--- config.mk ---
export PLATFORM = ihp-sg13g2
export DESIGN_NAME = wasm_operand_stack
export DESIGN_NICKNAME = d
export VERILOG_FILES = /design/src/rtl/wasm_operand_stack.sv
export SDC_FILE = /design/constraint.sdc
export NUM_CORES = 2
export LEC_CHECK = 0
export BUFFER_PORTS_ARGS = -buffer_cell sg13g2_buf_2
export CAP_MARGIN = 40
export CORE_MARGIN = 17
export CORE_UTILIZATION = 60
export DETAILED_ROUTE_END_ITERATION = 8
export PLACE_DENSITY_LB_ADDON = 0.3
export SLEW_MARGIN = 20
export SYNTH_ARGS = -nofsm -noshare
export SYNTH_HDL_FRONTEND = slang
export SYNTH_SLANG_ARGS = --single-unit
--- constraint.sdc ---
create_clock -name clk -period 3.2 [get_ports clk]
set_clock_uncertainty 0.15 [all_clocks]
set_input_delay 0.32 -clock clk [delete_from_list [all_inputs] [get_ports clk]]
set_output_delay 0.32 -clock clk [all_outputs]
set_load 0.05 [all_outputs]
--- src/rtl/wasm_operand_stack.sv ---
// WebAssembly operand stack: pop up to two and push one entry per cycle.
// Optional entry type checking on pops: define WASM_OPERAND_STACK_TYPECHECK_EN.
module wasm_operand_stack #(
  parameter int DEPTH = 16,
  parameter bit USE_64B = 1'b1,
  localparam int DW = USE_64B ? 64 : 32,
  localparam int CW = $clog2(DEPTH + 1)
) (
  input  logic          clk,
  input  logic          reset,
  input  logic          flush,
  input  logic [1:0]    pop_cnt,
  input  logic          push,
  input  logic [DW-1:0] push_data,
  input  logic [1:0]    push_type,
  input  logic          trap_clr,
`ifdef WASM_OPERAND_STACK_TYPECHECK_EN
  input  logic [1:0]    expect_type,
  input  logic [1:0]    check,
`endif
  output logic [DW-1:0] top0,
  output logic [1:0]    top0_type,
  output logic [DW-1:0] top1,
  output logic [1:0]    top1_type,
  output logic [CW-1:0] count,
  output logic          empty,
  output logic          full,
  output logic [3:0]    trap
);

  localparam int AW = (DEPTH > 1) ? $clog2(DEPTH) : 1;
  localparam logic [1:0] T_I64 = 2'd1;
  localparam logic [1:0] T_F64 = 2'd3;
  localparam logic [DW-1:0] LO_MASK = DW'(32'hFFFF_FFFF);

  logic [DW-1:0] mem_data [DEPTH];
  logic [1:0]    mem_type [DEPTH];

  logic [CW-1:0] cnt;
  logic [3:0]    trap_q;
  logic [DW-1:0] t0_q, t1_q;
  logic [1:0]    ty0_q, ty1_q;

  logic [CW:0]   cnt_x, pop_x, base_x, n_x;
  logic          wide, underflow, illegal, overflow, mismatch;
  logic          active, commit;
  logic [3:0]    err;
  logic [DW-1:0] wdata;
  logic [DW-1:0] t0_n, t1_n;
  logic [1:0]    ty0_n, ty1_n;

  assign cnt_x  = {1'b0, cnt};
  assign pop_x  = (CW+1)'(pop_cnt);
  assign base_x = cnt_x - pop_x;
  assign n_x    = base_x + (CW+1)'(push);

  assign wide      = (push_type == T_I64) || (push_type == T_F64);
  assign underflow = (pop_cnt == 2'd3) || (pop_x > cnt_x);
  assign illegal   = push && !USE_64B && wide;
  assign overflow  = n_x > (CW+1)'(DEPTH);

`ifdef WASM_OPERAND_STACK_TYPECHECK_EN
  // popped entry 0/1 are exactly the registered top0/top1
  assign mismatch =
    (check[0] && (pop_cnt != 2'd0) && (ty0_q != expect_type)) ||
    (check[1] && (pop_cnt >= 2'd2) && (ty1_q != expect_type));
`else
  assign mismatch = 1'b0;
`endif

  always_comb begin
    err = 4'd0;
    priority case (1'b1)
      underflow: err = 4'd2;
      mismatch:  err = 4'd4;
      illegal:   err = 4'd3;
      overflow:  err = 4'd1;
      default:   err = 4'd0;
    endcase
  end

  assign active = !trap_clr && (trap_q == 4'd0) && !flush;
  assign commit = active && (err == 4'd0);

  // narrow types never carry stale upper bits
  assign wdata = wide ? push_data : (push_data & LO_MASK);

  always_comb begin
    t0_n  = '0;
    ty0_n = '0;
    t1_n  = '0;
    ty1_n = '0;
    if (push) begin
      t0_n  = wdata;
      ty0_n = push_type;
    end else if (n_x >= (CW+1)'(1)) begin
      t0_n  = mem_data[AW'(n_x - (CW+1)'(1))];
      ty0_n = mem_type[AW'(n_x - (CW+1)'(1))];
    end
    if (n_x >= (CW+1)'(2)) begin
      t1_n  = mem_data[AW'(n_x - (CW+1)'(2))];
      ty1_n = mem_type[AW'(n_x - (CW+1)'(2))];
    end
  end

  always_ff @(posedge clk) begin
    if (reset && commit && push) begin
      mem_data[AW'(base_x)] <= wdata;
      mem_type[AW'(base_x)] <= push_type;
    end
  end

  always_ff @(posedge clk or negedge reset) begin
    if (!reset) begin
      cnt    <= '0;
      trap_q <= '0;
      t0_q   <= '0;
      ty0_q  <= '0;
      t1_q   <= '0;
      ty1_q  <= '0;
    end else if (trap_clr) begin
      trap_q <= '0;
    end else if (trap_q == 4'd0) begin
      if (flush) begin
        cnt   <= '0;
        t0_q  <= '0;
        ty0_q <= '0;
        t1_q  <= '0;
        ty1_q <= '0;
      end else if (err != 4'd0) begin
        trap_q <= err;
      end else begin
        cnt   <= CW'(n_x);
        t0_q  <= t0_n;
        ty0_q <= ty0_n;
        t1_q  <= t1_n;
        ty1_q <= ty1_n;
      end
    end
  end

  assign top0      = t0_q;
  assign top0_type = ty0_q;
  assign top1      = t1_q;
  assign top1_type = ty1_q;
  assign count     = cnt;
  assign empty     = (cnt == '0);
  assign full      = (cnt == CW'(DEPTH));
  assign trap      = trap_q;

endmodule

==> flow_summary.ini <==
[sta]
drv_slew = 0
min_period_ns = 3.12
hold_viol = 0
slew_headroom_pct = 58.6
setup_violations = 0
rsz0062_at_grt = false
drv_fanout = 1
tightestPinTransition_ns = 1.04
min_period_over_period_pct = 97.5
whs_ns = 0.0791
timing.fmax_mhz = 321

[global_route]
grt_max_degree = 17
antenna_found_initial = 1
grt_pass1_vias = 56000
grt_use_total_pct = 17.2
grt_pass1_wl_um = 463000
overflow = 0

[setup_path]
cp_max_fo = 8
critical_path_required_ns = 3.35
arrival_ns = 3.27
critPathCaptureType = flop
critPathKind = flop to flop
startpoint_type = flop

[die]
io_pins = 216
die_h_um = 483
die_area_um2 = 234000
n_tap_cell = 0
die_w_um = 483
start_util_pct = 60.5
rows = 118
fp.coreArea_um2 = 200000

[finish]
final_common_cell = dfrbpq_1
multi_input_area_um2 = 52000
seq_area_um2 = 58500
fillCellCount = 8716
final_cell_mix = dfrbpq_1 (1,195), nand2_1 (1,084), tiehi (1,056), mux2_1 (947), buf_1 (857)
nNetsFinal = 8315
fin_util_pct = 70.0
area_growth_pct = 15.6
drive_gt1_share_pct = 8.99
n_antenna_cell = 0

[logic_synthesis]
ys_ff_latch = 1195
synth-seq-area-share_pct = 48.3
syn_avg_cell_area_um2 = 19.0
syn-instance-count = 6362
synth.distinct_cells = 40
ys.flop_type = dfrbpq_1
synth_area_um2 = 121000
yosysWarnings = 1

[power_and_ir_drop]
clkPwrFrac_pct = 24.5
power_leakage_uw = 4.74
total_power_uw = 58500
pwr-share-comb_pct = 32.2
power_frac_seq_pct = 43.3
p_int_uw = 40300
peakVddDrop_v = 0.0162
swShare_pct = 31.1
switchingPower_uw = 18200
powerDensity_nw_per_um2 = 417

[status]
violations = max-fanout violations
status = finished, violations left

[detailed_routing]
drt.antenna.violating_nets = 0
num_vias = 58500
drtIter0Drc = 5574
wl_metal4_um = 33500
wirelength_um = 323000
drcViolationCount = 0
wl_per_cell_um = 39.1
drt-vias-per-instance = 7.09
metal3_length_um = 141000
wirelength_metal2_um = 145000
drtPass1Iterations = 5

[worst_hold_path]
worstHoldPathType = primary input to flop

[clock_network]
numCtsBuffers = 199
cts_tree = done
htreeDepth = 5
root_buffer = buf_16
cts_sinks = 1195
clk_pin_slew_ns = 0.03
clock_path_buffers = 4
clk-insertion-delay-late_ns = 0.43

[job]
drv_cap = 0

[placement]
gp_congestion = 0.541
io_buffers = 213
place_hpwl_um = 242000
## through the flow
step           setup slack [ns]  TNS, ns  cells  cell area, µm²
6_report                 0.0806        0   8251          140000
5_1_grt                 0.00256        0   8251          140000
3_3_place_gp            -0.0424  -0.0621   7967          129000
3_5_place_dp            -0.0690   -0.288   7970          129000
2_1_floorplan             0.659        0   7418          129000
4_1_cts                  0.0246        0   8240          140000
## critical path, cell delays in order (launching register included)
cell and delay, ns:
dfrbpq_1 0.25, buf_2 0.17, buf_2 0.10, xor2_1 0.22, mux2_1 0.33, mux2_2 0.28
buf_2 0.17, buf_2 0.11, buf_1 0.20, buf_1 0.17, a221oi_1 0.37, a21o_1 0.27
a221oi_1 0.08, nand3b_1 0.12
## Yosys cell counts (15+ instances only)
master	instances	area, µm²
a22oi_1	399	4330
nand3_1	254	2300
and3_1	36	457
a221oi_1	217	3150
o21ai_1	738	6700
mux4_1	95	3620
nor3_2	46	751
a21o_1	103	1310
buf_16	38	1720
inv_1	28	152
buf_2	182	1650
nand2_1	1084	7870
and2_1	45	408
mux2_1	948	17200
nor2_1	37	269
buf_4	142	2060
dfrbpq_1	1195	58500
buf_1	274	1990
nand4_1	17	185
buf_8	129	3040
nand2b_1	22	200
xnor2_1	15	218
a21oi_1	249	2260
## logic make-up (layout without fill, tap and decap cells)
family | after synthesis | count (layout) | synth area share (%)
flip-flops | 1195 | 1195 | 48.3
buffers and inverters | 794 | 1627 | 8.77
XOR/XNOR | 16 | 16 | 0.192
other | 2 | 1058 | 0.0120
AO/OA/AOI/OAI | 1708 | 1708 | 14.7
multiplexers | 1043 | 1043 | 17.2
AND/OR/NAND/NOR | 1604 | 1604 | 10.8
## path summary, 6_finish.rpt
check / from / to / slack [ns] / cells after the start
setup / recovery: count[1] / top0[31] / 0.08 / 13
hold / removal: push_data[48] / mem_data[13][48] / 0.08 / 3
setup reg to reg: count[1] / top0[31] / 0.08 / 13
hold reg to reg: top1[0] / top1[0] / 0.13 / 2
max in group asynchronous: reset / top1[0] / 1.27 / 5
min in group asynchronous: reset / top1[22] / 0.14 / 1
## final cells by class
class,instances,area share [%]
flip-flops and latches,1195,41.8
tie cells,1058,5.48
inverters,29,0.114
repair buffers,1388,8.71
multi-input cells,4371,37.1
clock buffers,210,6.80
## power groups by stage
stage / clock network, µW / logic [µW] / registers (µW)
after floorplan: 0 / 11200 / 25900
after global placement: 0 / 17900 / 25300
after detailed placement: 0 / 18100 / 25400
after CTS: 14200 / 18300 / 25300
after global routing: 14800 / 19700 / 25500
final: 14300 / 18800 / 25300
## registers in the layout, summed over array words and instances, names as in the netlist
signal	flops
mem_type	32
count	5
trap	2
top0_type	2
top1	64
mem_data	1024
top0	64
top1_type	2
## per-layer routing
layer	GRT usage (%)	vias to the layer above	part of all wire, %
Metal3	27.1	3982	44
Metal5	0.291	-	0.73
Metal2	40.4	27600	45
Metal4	2.27	180	10
Metal1	-	26700	-
## timing repair
action | in CTS | in global routing
setup buffers | 0 | 11
resized for setup | 0 | 3
hold buffers | 60 | 0
setup endpoints to repair | 0 | 186
hold endpoints to repair | 161 | 0
Note: power is estimated with default switching activity, not from simulation.
